==> src/rtl/ysyx_25030093_wb_arbiter.sv <==
// ysyx_25030093_wb_arbiter: round-robin EXU/LSU arbiter for the register-file write port,
// with a pending-write scoreboard that lets decode stall on rs1 hazards.
module ysyx_25030093_wb_arbiter #(
    parameter int ADDR_WIDTH = 5,
    parameter int DATA_WIDTH = 32
) (
    input  logic                  clk,
    input  logic                  rst_n,
    input  logic                  exu_valid,
    output logic                  exu_ready,
    input  logic [ADDR_WIDTH-1:0] exu_rd,
    input  logic [DATA_WIDTH-1:0] exu_data,
    input  logic                  lsu_valid,
    output logic                  lsu_ready,
    input  logic [ADDR_WIDTH-1:0] lsu_rd,
    input  logic [DATA_WIDTH-1:0] lsu_data,
    output logic                  rf_wen,
    output logic [ADDR_WIDTH-1:0] rf_waddr,
    output logic [DATA_WIDTH-1:0] rf_wdata,
    input  logic                  issue_valid,
    input  logic [ADDR_WIDTH-1:0] issue_rd,
    input  logic [ADDR_WIDTH-1:0] rs1_addr,
    output logic                  rs1_busy,
    output logic                  idle
);
    localparam int REGS = 2 ** ADDR_WIDTH;

    logic                  prio_lsu;
    logic [REGS-1:0]       busy;
    logic [REGS-1:0]       busy_next;
    logic                  xfer;
    logic [ADDR_WIDTH-1:0] sel_rd;
    logic [DATA_WIDTH-1:0] sel_data;

    // prio_lsu is set after an EXU grant, so a lone contender always wins and ties alternate
    assign exu_ready = exu_valid && (!lsu_valid || !prio_lsu);
    assign lsu_ready = lsu_valid && (!exu_valid || prio_lsu);
    assign xfer      = exu_ready || lsu_ready;
    assign sel_rd    = lsu_ready ? lsu_rd : exu_rd;
    assign sel_data  = lsu_ready ? lsu_data : exu_data;

    // Clear first so a same-cycle issue to the retiring register stays pending
    always_comb begin
        busy_next = busy;
        if (rf_wen) busy_next[rf_waddr] = 1'b0;
        if (issue_valid) busy_next[issue_rd] = 1'b1;
        busy_next[0] = 1'b0;
    end

    always_ff @(posedge clk or negedge rst_n) begin
        if (!rst_n) begin
            prio_lsu <= 1'b0;
            busy     <= '0;
            rf_wen   <= 1'b0;
            rf_waddr <= '0;
            rf_wdata <= '0;
        end else begin
            busy   <= busy_next;
            rf_wen <= xfer && sel_rd != '0;
            if (xfer) begin
                prio_lsu <= exu_ready;
                rf_waddr <= sel_rd;
                rf_wdata <= sel_data;
            end
        end
    end

    assign rs1_busy = busy[rs1_addr];
    assign idle     = busy == '0 && !rf_wen;
endmodule

==> config.mk <==
export PLATFORM = ihp-sg13g2
export DESIGN_NAME = ysyx_25030093_wb_arbiter
export DESIGN_NICKNAME = d
export VERILOG_FILES = /design/src/rtl/ysyx_25030093_wb_arbiter.sv
export SDC_FILE = /design/constraint.sdc
export NUM_CORES = 1
export LEC_CHECK = 0
export BUFFER_PORTS_ARGS = -buffer_cell sg13g2_buf_2
export CELL_PAD_IN_SITES_DETAIL_PLACEMENT = 0
export CELL_PAD_IN_SITES_GLOBAL_PLACEMENT = 1
export CORE_UTILIZATION = 45
export DETAILED_ROUTE_END_ITERATION = 16
export HOLD_SLACK_MARGIN = 0.08
export PLACE_DENSITY = 0.85
export RECOVER_POWER = 100
export SYNTH_ARGS = -nofsm -noshare
export SYNTH_HDL_FRONTEND = slang
export SYNTH_SLANG_ARGS = --single-unit
==> constraint.sdc <==
create_clock -name clk -period 1.6 [get_ports clk]
set_input_delay 0.16 -clock clk [delete_from_list [all_inputs] [get_ports clk]]
set_output_delay 0.16 -clock clk [all_outputs]
set_load 0.01 [all_outputs]
* Word level (Yosys, flattened, before mapping)
Cells that the tools add are included.
** Storage, ports and cells
- Register bits :: 70
- Input bits :: 89
- Output and inout port bits :: 42
- Logic and storage cells :: 38
** Operators by class
- Order comparisons :: 5
- Mux-type cells :: 10
- Bitwise gates (word level) :: 3
- Reductions and logical operators :: 15
** Operators by type and width (count)
- 2-to-1 mux 32 bit :: 3
- bitwise AND 32 bit :: 1
- logical NOT 32 bit :: 1
- inverter 32 bit :: 1
- bitwise OR 32 bit :: 1
- less-than comparator 5 x 6 -> 1 bit, second input constant :: 3
- demux 1 bit (select 5 bit) :: 2
- >= comparator 5 x 1 -> 1 bit, second input constant :: 2
- logical AND 1 bit :: 6
- binary-select mux 1 bit (select 5 bit) :: 1
- 2-to-1 mux 5 bit :: 1
- nonzero test 5 bit :: 1
- logical NOT 1 bit :: 4
- logical OR 1 bit :: 3
- 2-to-1 mux 1 bit :: 3

* Longest topological paths before layout
Gate-level depths: netlist (run 1).
- Word-level depth :: 9
- Gate-level depth with buffers :: 8
- Gate-level depth less buffers :: 4

* Worst setup path after synthesis (run 1)
Ideal clock, no wire load.
- Path type :: input port to output port
- From :: in rs1_addr[1]
- To :: out rs1_busy
- Arrival :: 0.781 ns
- Required time :: 1.440 ns
- Setup slack :: 0.659 ns
- Stages on the path :: 6
- Path buffers :: 2
- Path through :: buf_16 -> buf_16 -> mux2_1 -> o21ai_1 -> nor4_1 -> or4_1
** Between the ends
- Longest elaborated chain between the ends :: 2
** Ends and longest elaborated chain
- start, declared :: line 22 : input logic [ADDR_WIDTH-1:0] rs1_addr,
- binary-select mux 1 bit (select 5 bit) :: line 68 : assign rs1_busy = busy[rs1_addr];
- 2-to-1 mux 1 bit (not written as such) :: line 68
- end, declared :: line 23 : output logic rs1_busy,
No other way between the ends. The select of a mux whose other input is x is not followed.

* Worst setup path after layout (run 1)
- From :: reg prio_lsu
- To :: reg rf_wdata[23]
** Between the ends
- Longest elaborated chain between the ends :: 4
- Elaborated cells on any way between the ends :: 7
- Those cells by class :: 1 x mux; 6 x reduce/logical
** Ends and longest elaborated chain
- start, declared :: line 28 : logic prio_lsu;
- start signal, assigned :: line 61 : prio_lsu <= exu_ready;
- logical NOT 1 bit :: line 36 : assign exu_ready = exu_valid && (!lsu_valid || !prio_lsu);
- logical OR 1 bit :: line 36
- logical AND 1 bit :: line 36
- logical OR 1 bit :: line 38 : assign xfer = exu_ready || lsu_ready;
- end signal, assigned :: line 63 : rf_wdata <= sel_data;
- end, declared :: line 19 : output logic [DATA_WIDTH-1:0] rf_wdata,
Several ways; a longest one is shown, not always the timed one.
A chain may end at the register's enable or synchronous reset.

==> results of run 1 <==
[cell usage in the layout, fill, tap and decap left out]
master         instances
nand2b_1              43
nor2b_1                9
mux2_1                15
nor3_2                11
nor4_2                 1
nor4_1                12
nand3b_1               5
a221oi_1               1
nand3_1                4
nand2_2                1
nor2_1                86
or4_1                  2
buf_2                 89
and2_1                 1
or2_1                 32
dfrbpq_1              70
nand2_1               11
buf_4                  2
a21oi_1               33
nand4_1                2
buf_1                 86
mux4_1                 1
mux2_2                 2
buf_8                 16
nor3_1                30
and4_2                 1
nor2_2                 2
inv_1                 14
dlygate4sd3_1         45
o21ai_1               68
[power by group]
part / internal, mW / switching [mW]
clock: 0.772 / 0.496
combinational: 0.498 / 0.499
sequential: 2.98 / 0.290
total: 4.25 / 1.29
[routing by layer]
metal	routed length (µm)	global-route usage [%]	vias up
Metal1	-	-	2115
Metal2	9620	22.8	1911
Metal3	8370	15.3	99
Metal4	519	0	0
Metal5	0	0	-
[final cells by class]
type                            count  area, µm²
Clock buffer                       17        392
Clock inverter                     10       54.4
Fill cell                         956       7020
Inverter                            4       21.8
Multi-Input combinational cell    373       3560
Sequential cell                    70       3430
Timing Repair Buffer              221       2180
[metrics by stage]
stage | setup slack, ps | area [µm²] | utilization, % | std cells
after floorplan | 659 | 7610 | - | 484
after global placement | 374 | 8570 | 51.4 | 622
after global routing | 88.7 | 9640 | 57.9 | 695
final | 174 | 9640 | 57.9 | 695
after detailed placement | 336 | 8570 | 51.4 | 622
after CTS | 95.3 | 9750 | 58.5 | 694
[worst paths after layout]
path | start | endpoint | slack (ps) | cells past startpoint
hold reg to reg | busy[17] | busy[17] | 310 | 2
setup / recovery | prio_lsu | rf_wdata[23] | 170 | 7
max in group asynchronous | rst_n | busy[21] | 540 | 4
hold / removal | exu_data[8] | rf_wdata[8] | 110 | 4
setup reg to reg | prio_lsu | rf_wdata[23] | 170 | 7
min in group asynchronous | rst_n | rf_wdata[25] | 480 | 2
[state kept, by name, summed over array words and instances (netlist names)]
signal and cells:
rf_wdata 32, busy 31, rf_waddr 5, prio_lsu 1, rf_wen 1
[synthesized netlist by cell type, types with 4 or more instances]
cell,n
nor2_1,78
dfrbpq_1,70
o21ai_1,68
nand2b_1,42
a21oi_1,33
or2_1,32
nor3_1,30
mux2_1,15
buf_1,13
buf_2,12
nor4_1,12
nor3_2,11
nand2_1,10
nor2_2,10
nor2b_1,9
buf_8,7
nand3b_1,5
buf_16,4
inv_1,4
nand3_1,4
[worst min-delay path: stages]
cell	delay, ps
buf_2	60
nand2b_1	90
nor2_1	60
nor3_1	40
[what timing repair did]
action                                  CTS  global route
hold buffers                             45             0
endpoints found under the hold margin    39             0
setup buffers                             0             1
endpoints found under the setup margin    0             1
[logic make-up (layout without fill, tap and decap cells)]
group           count (synthesis)  in the layout  share of synthesized area (%)
simple gates                  253            253                           30.4
buf+inv                        41            252                           7.70
mux                            18             18                           4.60
flops                          70             70                           45.0
compound gates                102            102                           12.2
==> summary by stage, run 1 <==
Status
The run finished, with violations left. The final reports fail on max-fanout violations.

Route
The count of TritonRoute iterations in the first routing pass is 4. Dividing the detail-routed wire length by the instance count gives 26.6 µm. The vias per cell is 5.94. The total wire length after detailed routing is 18.5 mm. The number of nets still failing antenna checks after routing is 0.

After detailed routing, the number of remaining DRC violations is 0. The first routing iteration left 240 violations. The routed layout has 4,125 vias.

Synth
Summed over all instances, the cell type with the most area after synthesis is dfrbpq_1. The register bit count reported by yosys is 70. For this run, the leading register cell type out of synthesis is dfrbpq_1.

The fraction of synthesized cell area taken by the top area cell type is 45.0%. When the netlist entered floorplanning its net count stood at 573. Counting distinct cell types in the post-synthesis netlist gives 31. The sequential cell area fraction in the yosys report is 45.0%. In the post-synthesis netlist, the biggest area contributors are dfrbpq_1, o21ai_1, nor2_1, nand2b_1, a21oi_1. Counting every instance in the synthesized netlist gives 484. For this run, the number of Yosys warnings is 1. The average cell area after synthesis is 15.7 µm². The synthesized netlist occupies a cell area of 7610 µm².

Clock tree
No sink is reached through more buffers than the 2 on the longest clock path. The number of gates resized after CTS was 0. The clock input transition at the sequential cells of the worst setup and hold paths is 30 ps. The total clock buffers created by CTS is 17.

The tree built by TritonCTS fans out to 70 sinks. The insertion delay of the later-clocked pin in the worst-skew pair is 330 ps. In this run the number of H-tree levels came out at 4.

The cell at the root of the clock tree is buf_4. TritonCTS built the clock tree.

Layout
Relative to the synthesized area, the layout overhead comes to 26.6%. The share of cells above drive strength 1 is 18.0%. For this run, the post-layout net count is 776. The number of antenna diodes is 0.

STA
Setup total negative slack on the finished layout was measured at 0 ps. Of the available clock period, the critical path in the final layout requires 89.1%. Setup violations remaining at the end of the flow were counted as 0. The hold violation count in the final report is 0.

The max-fanout violation count came to 1. Setup repair after global routing left no endpoint under its margin. The worst path needs 1430 ps of the cycle, external delays included. The number of max-slew violations in the final report is 0. Clock skew on the completed layout was measured at 4.31 ps. Headroom to the max-slew limit came out at 81.9%. The maximum clock rate is 0.701 GHz.

The tightest hold path in the finished design has a slack of 110 ps. The slew at the pin with the worst max-slew slack is 454 ps.

Setup path
STA puts the critical path data required time at 1820 ps. The number of buffers and inverters on the critical path is 3. The slowest cell on the critical path is dlygate4sd3_1. The kind of end point of the critical path is a flip-flop.

STA classifies the critical path startpoint as a flip-flop. The critical path data arrival time is 1640 ps. The maximum fanout along the worst path is 8. The type of the setup path with the least slack is flip-flop to flip-flop. On the critical path the largest part of the delay comes from buffers and inverters.

The critical path goes through nand2b_1, nand2_2, buf_4, buf_2, nor2_1, nor3_2, dlygate4sd3_1. The stage delay of the slowest cell on the critical path is 380 ps.

Min path
The path category of the worst min-delay check is primary input to flip-flop.

Die
The initial cell density of the core is 45.7%. The die outline area is 27,200 µm². The initialized floorplan defines 34 standard-cell rows. The well tap count is 0. The core region is 16,700 µm². Measured along the y axis, the die boundary spans 165 µm. Pin placement for this block handled 131 I/O pins. The die outline width is 165 µm.

Placement
Summed over all nets, the half-perimeter wirelength after detailed placement is 14.4 mm. The number of port buffers is 130. At the end of routability-driven placement, the weighted congestion stood at 0.586.

Global routing
For this run the aggregate overflow at the end of global routing stands at 0. The first global-routing pass estimated 28.6 mm of wire. The initial antenna violation count came to 0.

The largest net degree at the start of global routing is 17. The overall routing resource usage is 9.33%. The number of global-route vias before repair is 4,390.

Power
IR analysis of the VDD net gives a maximum drop of 7570 µV. In this run the static leakage power is 496 nW. The total power consumption of the routed design is 5.53 mW. The power density over the cells is 574 nW/µm².

Job
Across the run, the number of max-cap violations was 0.
No activity file was read; power rests on OpenSTA's default activity.
==> run 2: changes to the inputs <==
--- a/config.mk
+++ b/config.mk
@@ -13,6 +13,7 @@
 export HOLD_SLACK_MARGIN = 0.08
 export PLACE_DENSITY = 0.85
 export RECOVER_POWER = 100
+export REMOVE_ABC_BUFFERS = 1
 export SYNTH_ARGS = -nofsm -noshare
 export SYNTH_HDL_FRONTEND = slang
 export SYNTH_SLANG_ARGS = --single-unit
==> run 2 against run 1 <==
  * The flow still finishes with violations (max-fanout violations)
  * Setup slack worse by 21 ps
  * Global-route usage up 0.052 points
  * Critical path depth stayed put
  * Non-clock buffer count up 1
  * Worst hold slack gained 1.6 ps
  * Critical path type unchanged
  * Critical endpoint is now rf_waddr[3]
  * Largest power group unchanged
==> summary by stage, run 2 (synthesized netlist as in run 1, its figures left out) <==
Clock tree
TritonCTS built the clock tree. The insertion delay of the later-clocked pin in the worst-skew pair is 330 ps (about the same). The total number of clock tree sinks is 70 (unchanged). The H-tree level count came to 4 (unchanged). The clock input transition at the sequential cells of the worst setup and hold paths is 30 ps (about the same). The cell at the root of the clock tree is buf_4.

The total clock buffers created by CTS was 17 (unchanged). The maximum number of buffers from clock root to sink was 2 (unchanged).

Min path
The path category of the worst min-delay check is primary input to flip-flop. The startpoint of the most critical hold path is issue_rd[3].

Layout
The area growth from synthesis to layout is 26.8%. The summed area of non-filler cells in the final layout was 9650 µm² (+0.13%). The register with the most flip-flops in the final layout is rf_wdata. The share of cells above drive strength 1 is 17.5% (-0.46 points). The number of antenna diodes is 0 (unchanged).

The utilization of the core after routing is 57.9% (+0.076 points). The layout net count is 777 (+0.13%). In the final layout, the registers with the most flip-flops are rf_wdata (32), busy (31), rf_waddr (5). Leaving out fill and tap cells, the most frequent cells in the layout are buf_1, buf_2, nor2_1, dfrbpq_1, o21ai_1. The flip-flop count of the largest register, all copies and words added was 32 (unchanged). Leaving out fill and tap cells, the most frequent cell in the layout is buf_1.

STA
The number of max-slew violations in the final report is 0 (unchanged). The final total negative setup slack is 0 ps (unchanged). The maximum clock rate is 0.691 GHz (-1.4%).

The slew at the pin with the worst max-slew slack came to 496 ps (+41.8 ps). The setup slack of the critical path after layout is 153 ps (-20.5 ps). The clock tree skew after final layout is 6.36 ps (+2.05 ps).

Setup repair after global routing left no endpoint under its margin. The final-report setup violation count is 0 (unchanged). The final critical path time including I/O delays and setup is 1450 ps (+20.5 ps).

The hold violation count in the final report is 0 (unchanged). The period utilization was 90.4% (+1.3 points). The headroom to the max-slew limit is 80.2% (-1.7 points). The max-fanout violation count is 1 (unchanged).

Setup path
The maximum fanout along the worst path is 7 (-1). The worst setup path is captured at a flip-flop. The required time reported for the critical path endpoint is 1810 ps (about the same). The most critical setup path has its startpoint at prio_lsu. The worst register-to-register path begins at prio_lsu.

The critical path data arrival time is 1650 ps (about the same). The worst setup path is of the flip-flop to flip-flop kind. The category of the worst setup path launch point is a flip-flop.

Power
The maximum vdd ir drop was 10,500 µV (+38%). The power density over the cells is 573 nW/µm² (-0.13%). The reported leakage power was 501 nW (+1.0%).

Placement
The HPWL reported at the end of detailed placement is 14.2 mm (-1.5%). The instance area after placement came to 8550 µm² (-0.23%). The number of port buffers came to 130 (unchanged).

The worst setup slack before clock tree synthesis is 358 ps (+22.3 ps). The routability congestion estimate is 0.573 (-2.2%).

Route
The vias per cell is 5.94 (+0.15%). The number of remaining DRC errors is 0 (unchanged). The count of TritonRoute iterations in the first routing pass is 4 (unchanged). The initial DRC count is 319 (+33%).

The number of nets still failing antenna checks after routing is 0 (unchanged). The average wire per cell in the routed design is 26.5 µm (-0.63%). The number of vias after detailed routing was 4,137 (+0.29%). The total wire length after detailed routing came to 18.4 mm (-0.49%).

Die
The number of top-level pins came to 131 (unchanged). The well tap count is 0 (unchanged). The number of standard-cell rows in the floorplan is 34 (unchanged).

The vertical die dimension is 165 µm (unchanged). The die outline area was 27,200 µm² (unchanged). The initial cell density of the core is 45.7% (unchanged). The core area came to 16,700 µm² (unchanged). The die outline width is 165 µm (unchanged).

Status
The final reports fail on max-fanout violations. The flow ran to the end, but the final reports show violations.

Global routing
The initial antenna violation count is 0 (unchanged). The number of global-route vias before repair was 4,363 (-0.62%). The aggregate global routing overflow is 0 (unchanged). The overall routing resource usage is 9.38% (+0.052 points). The largest net degree at the start of global routing is 17 (unchanged). The wire length of the first global-routing pass is 28.6 mm (-0.30%).

Job
The number of maximum-capacitance constraint violations came to 0 (unchanged).
==> run 2: worst max-delay path, cell delays in order (launching register included) <==
cell and delay (ps):
dfrbpq_1 230, nand2b_2 140, nand2_2 90, buf_1 140, buf_1 150, nor2_1 60
nor3_1 120, dlygate4sd3_1 400
==> run 2: metrics by stage <==
stage / hold WS (ps) / instances / total power [mW]
after floorplan: 243 / 447 / 3.72
after global placement: 303 / 621 / 4.19
after detailed placement: 301 / 621 / 4.22
after CTS: 107 / 695 / 5.58
after global routing: 101 / 696 / 5.80
final: 112 / 696 / 5.53
==> run 2: worst paths after layout <==
| check | endpoint | slack [ps] | cells past startpoint |
|---|---|---|---|
| max in group asynchronous | busy[17] | 580 | 4 |
| min | busy[31] | 110 | 3 |
| max | rf_waddr[3] | 150 | 7 |
| min in group asynchronous | rf_wdata[27] | 490 | 2 |
| min reg2reg | busy[18] | 310 | 2 |
| max reg2reg | rf_waddr[3] | 150 | 7 |
==> run 2: routing by layer <==
metal	vias up	track usage, %	routed length (µm)
Metal3	98	14.8	8160
Metal4	0	0	526
Metal5	-	0	0
Metal1	2121	-	-
Metal2	1918	23.6	9730
==> run 2: where the power goes <==
part           switching (mW)  internal (mW)
logic                   0.499          0.502
clock network           0.498          0.771
registers               0.286           2.98
total                    1.28           4.25
==> run 2: area by class of cell <==
class | count | area [µm²]
clock buffers | 17 | 392
clock inverters | 10 | 54.4
fillers | 930 | 7010
inverters | 4 | 21.8
multi-input cells | 373 | 3560
flip-flops and latches | 70 | 3430
repair buffers | 222 | 2200
==> run 2: repair_timing <==
action,4_1_cts,5_1_grt
endpoints found under the setup margin,0,4
setup buffers,0,1
hold buffers,47,0
hold endpoints to repair,41,0
gates resized for setup,0,0
==> run 3: changes to the inputs <==
--- a/config.mk
+++ b/config.mk
@@ -8,6 +8,7 @@
 export BUFFER_PORTS_ARGS = -buffer_cell sg13g2_buf_2
 export CELL_PAD_IN_SITES_DETAIL_PLACEMENT = 0
 export CELL_PAD_IN_SITES_GLOBAL_PLACEMENT = 1
+export CORE_ASPECT_RATIO = 0.7
 export CORE_UTILIZATION = 45
 export DETAILED_ROUTE_END_ITERATION = 16
 export HOLD_SLACK_MARGIN = 0.08
==> run 3 against run 2 <==
  * The flow still finishes with violations (max-fanout violations)
  * Core utilization increased by 1.7 points
  * Power up 16%
  * Combinational power about the same
  * Clock power rose by 68%
  * Highest routed layer is now Metal5
  * Final area increased by 1.4%
  * Fmax grew 7.5%
  * Worst hold slack got worse by 31 ps
  * Register-to-register slack improved by 100 ps
  * Clock-buffer cell count unchanged
  * Clock skew fell by 1.4 ps
  * Via count is 1.6% lower
==> summary by stage, run 3 (synthesized netlist as in run 1, its figures left out) <==
Placement
The worst setup slack before clock tree synthesis was 345 ps (-12.4 ps). The number of port buffers was 130 (unchanged). The routability congestion estimate is 0.529 (-7.7%). The HPWL reported at the end of detailed placement was 14.4 mm (+1.9%).

The number of placed instances with taps included is 621 (unchanged).

Min path
The number of cells on the worst hold path was 3 (unchanged). The path class of the tightest hold or removal check is primary input to flip-flop.

Global routing
The initial antenna violation count is 0 (unchanged). The number of global-route vias before repair was 4,261 (-2.3%). The aggregate global routing overflow is 0 (unchanged).

The largest net degree at the start of global routing is 17 (unchanged). The wire length of the first global-routing pass is 28.7 mm (+0.58%). The overall routing resource usage is 9.26% (-0.12 points).

Layout
The library cell used most frequently in the layout, excluding fill and tap cells, is buf_2. The largest registers in the layout are rf_wdata (32), busy (31), rf_waddr (5). The share of cells above drive strength 1 is 18.3% (+0.80 points). The number of antenna diodes is 0 (unchanged). The final cell count without fillers is 682 (-2.0%). The flip-flop count of the largest register, all copies and words added is 32 (unchanged). The register with the most flip-flops in the final layout is rf_wdata.

The area occupied by registers is 3430 µm² (unchanged). The number of fill cells in the layout came to 901 (-3.1%). The utilization of the core after routing came to 59.6% (+1.7 points).

The layout net count came to 763 (-1.8%). The area growth from synthesis to layout is 28.5%. In the layout the commonest cells are buf_2, buf_1, nor2_1, dfrbpq_1, o21ai_1. The multi-input gate area in the final layout is 3550 µm² (-0.31%).

STA
The final total negative setup slack is 0 ps (unchanged). The hold violation count in the final report is 0 (unchanged). The headroom to the max-slew limit was 81.5% (+1.2 points). Setup repair after global routing left no endpoint under its margin. The period utilization is 84.1% (-6.3 points).

The final-report setup violation count is 0 (unchanged). The clock tree skew after final layout is 4.94 ps (-1.41 ps). The setup slack of the critical path after layout is 255 ps (+101 ps).

The final critical path time including I/O delays and setup is 1350 ps (-101 ps). The number of max-slew violations in the final report is 0 (unchanged). The max-fanout violation count came to 1 (unchanged).

The slew at the pin with the worst max-slew slack came to 465 ps (-31.2 ps). The maximum clock rate is 0.743 GHz (+7.5%).

Die
The core area is 16,400 µm² (-1.5%). The initial cell density of the core is 46.4% (+0.69 points). The vertical die dimension is 144 µm (-13%).

The die outline area was 27,400 µm² (+0.53%). The well tap count is 0 (unchanged). The number of standard-cell rows in the floorplan is 28 (-18%). The number of top-level pins came to 131 (unchanged). The die outline width is 190 µm (+15%).

Route
The number of vias after detailed routing is 4,071 (-1.6%). The vias per cell is 5.97 (+0.42%). The number of remaining DRC errors is 0 (unchanged).

The total wire length after detailed routing is 18.3 mm (-0.54%). The average wire per cell in the routed design came to 26.9 µm (+1.5%). The number of nets still failing antenna checks after routing is 0 (unchanged). The initial DRC count came to 275 (-14%). The count of TritonRoute iterations in the first routing pass is 4 (unchanged).

Setup path
The critical path data arrival time came to 1520 ps (-130 ps). The maximum fanout along the worst path is 7 (unchanged). The type of the setup path with the least slack is flip-flop to flip-flop.

The category of the worst setup path launch point is a flip-flop. The required time reported for the critical path endpoint was 1770 ps (-40 ps). The kind of end point of the critical path is a flip-flop. The cell depth of the worst flop-to-flop path is 6 (-1).

Clock tree
The total clock buffers created by CTS is 17 (unchanged). TritonCTS built the clock tree. The number of gates resized after CTS is 0 (unchanged).

The maximum number of buffers from clock root to sink was 2 (unchanged). In this run the clock root is driven by a buf_8. The clock input transition at the sequential cells of the worst setup and hold paths was 30 ps (about the same).

The insertion delay of the later-clocked pin in the worst-skew pair came to 290 ps (-40 ps). The H-tree level count is 4 (unchanged). The post-CTS repair timing setup buffer count came to 0 (unchanged). The total number of clock tree sinks was 70 (unchanged).

Power
The maximum vdd ir drop is 13,900 µV (+33%). The power density over the cells was 655 nW/µm² (+14%). The reported leakage power is 484 nW (-3.4%).

Status
The final reports fail on max-fanout violations. The run finished, with violations left.

Job
The number of maximum-capacitance constraint violations is 0 (unchanged).
[run 3: cell count changes in the layout (fill, tap and decap cells not counted), sizes merged]
| cell | before | now |
|---|---|---|
| dlygate4sd3 | 47 | 34 |
| buf | 192 | 191 |
[run 3: report_power, final]
part / switching [mW] / internal (mW)
clock network: 0.621 / 1.51
logic: 0.500 / 0.475
registers: 0.320 / 2.98
[run 3: layout make-up]
class / instances / area share [%]
clock buffer: 17 / 7.66
clock inverter: 10 / 0.556
inverter: 4 / 0.223
multi-input combinational: 373 / 36.3
sequential: 70 / 35.1
timing repair buffer: 208 / 20.2
[run 3: stage by stage]
stage	power, mW	hold slack [ps]	cell area (µm²)
3_5_place_dp	4.25	299	8550
5_1_grt	6.66	84.9	9780
2_1_floorplan	3.72	243	7050
4_1_cts	6.45	80.4	9910
3_3_place_gp	4.23	297	8550
6_report	6.41	80.9	9780
[run 3: worst paths after layout]
kind                            from      endpoint  slack (ps)
setup / recovery            prio_lsu   rf_waddr[3]         250
hold / removal             lsu_rd[4]   rf_waddr[4]          80
setup reg to reg            prio_lsu   rf_waddr[3]         250
hold reg to reg             busy[31]      busy[31]         320
max in group asynchronous      rst_n  rf_wdata[13]         850
min in group asynchronous      rst_n       busy[4]         200
[run 3: critical path: stages (launching register included)]
cell and delay [ps]:
dfrbpq_1 170, nand2b_2 160, nand2_1 190, buf_1 170, nor2_1 60, nor3_1 100
dlygate4sd3_1 390
[run 3: what timing repair did]
item,4_1_cts,5_1_grt
endpoints found under the setup margin,0,0
hold buffers,34,0
hold endpoints to repair,31,0
[run 3: metal layers]
layer,vias to the layer above,routed length (µm),global-route usage (%)
Metal1,2092,-,-
Metal2,1881,9490,23.1
Metal3,94,8370,15.0
Metal4,4,449,0
Metal5,-,11,0
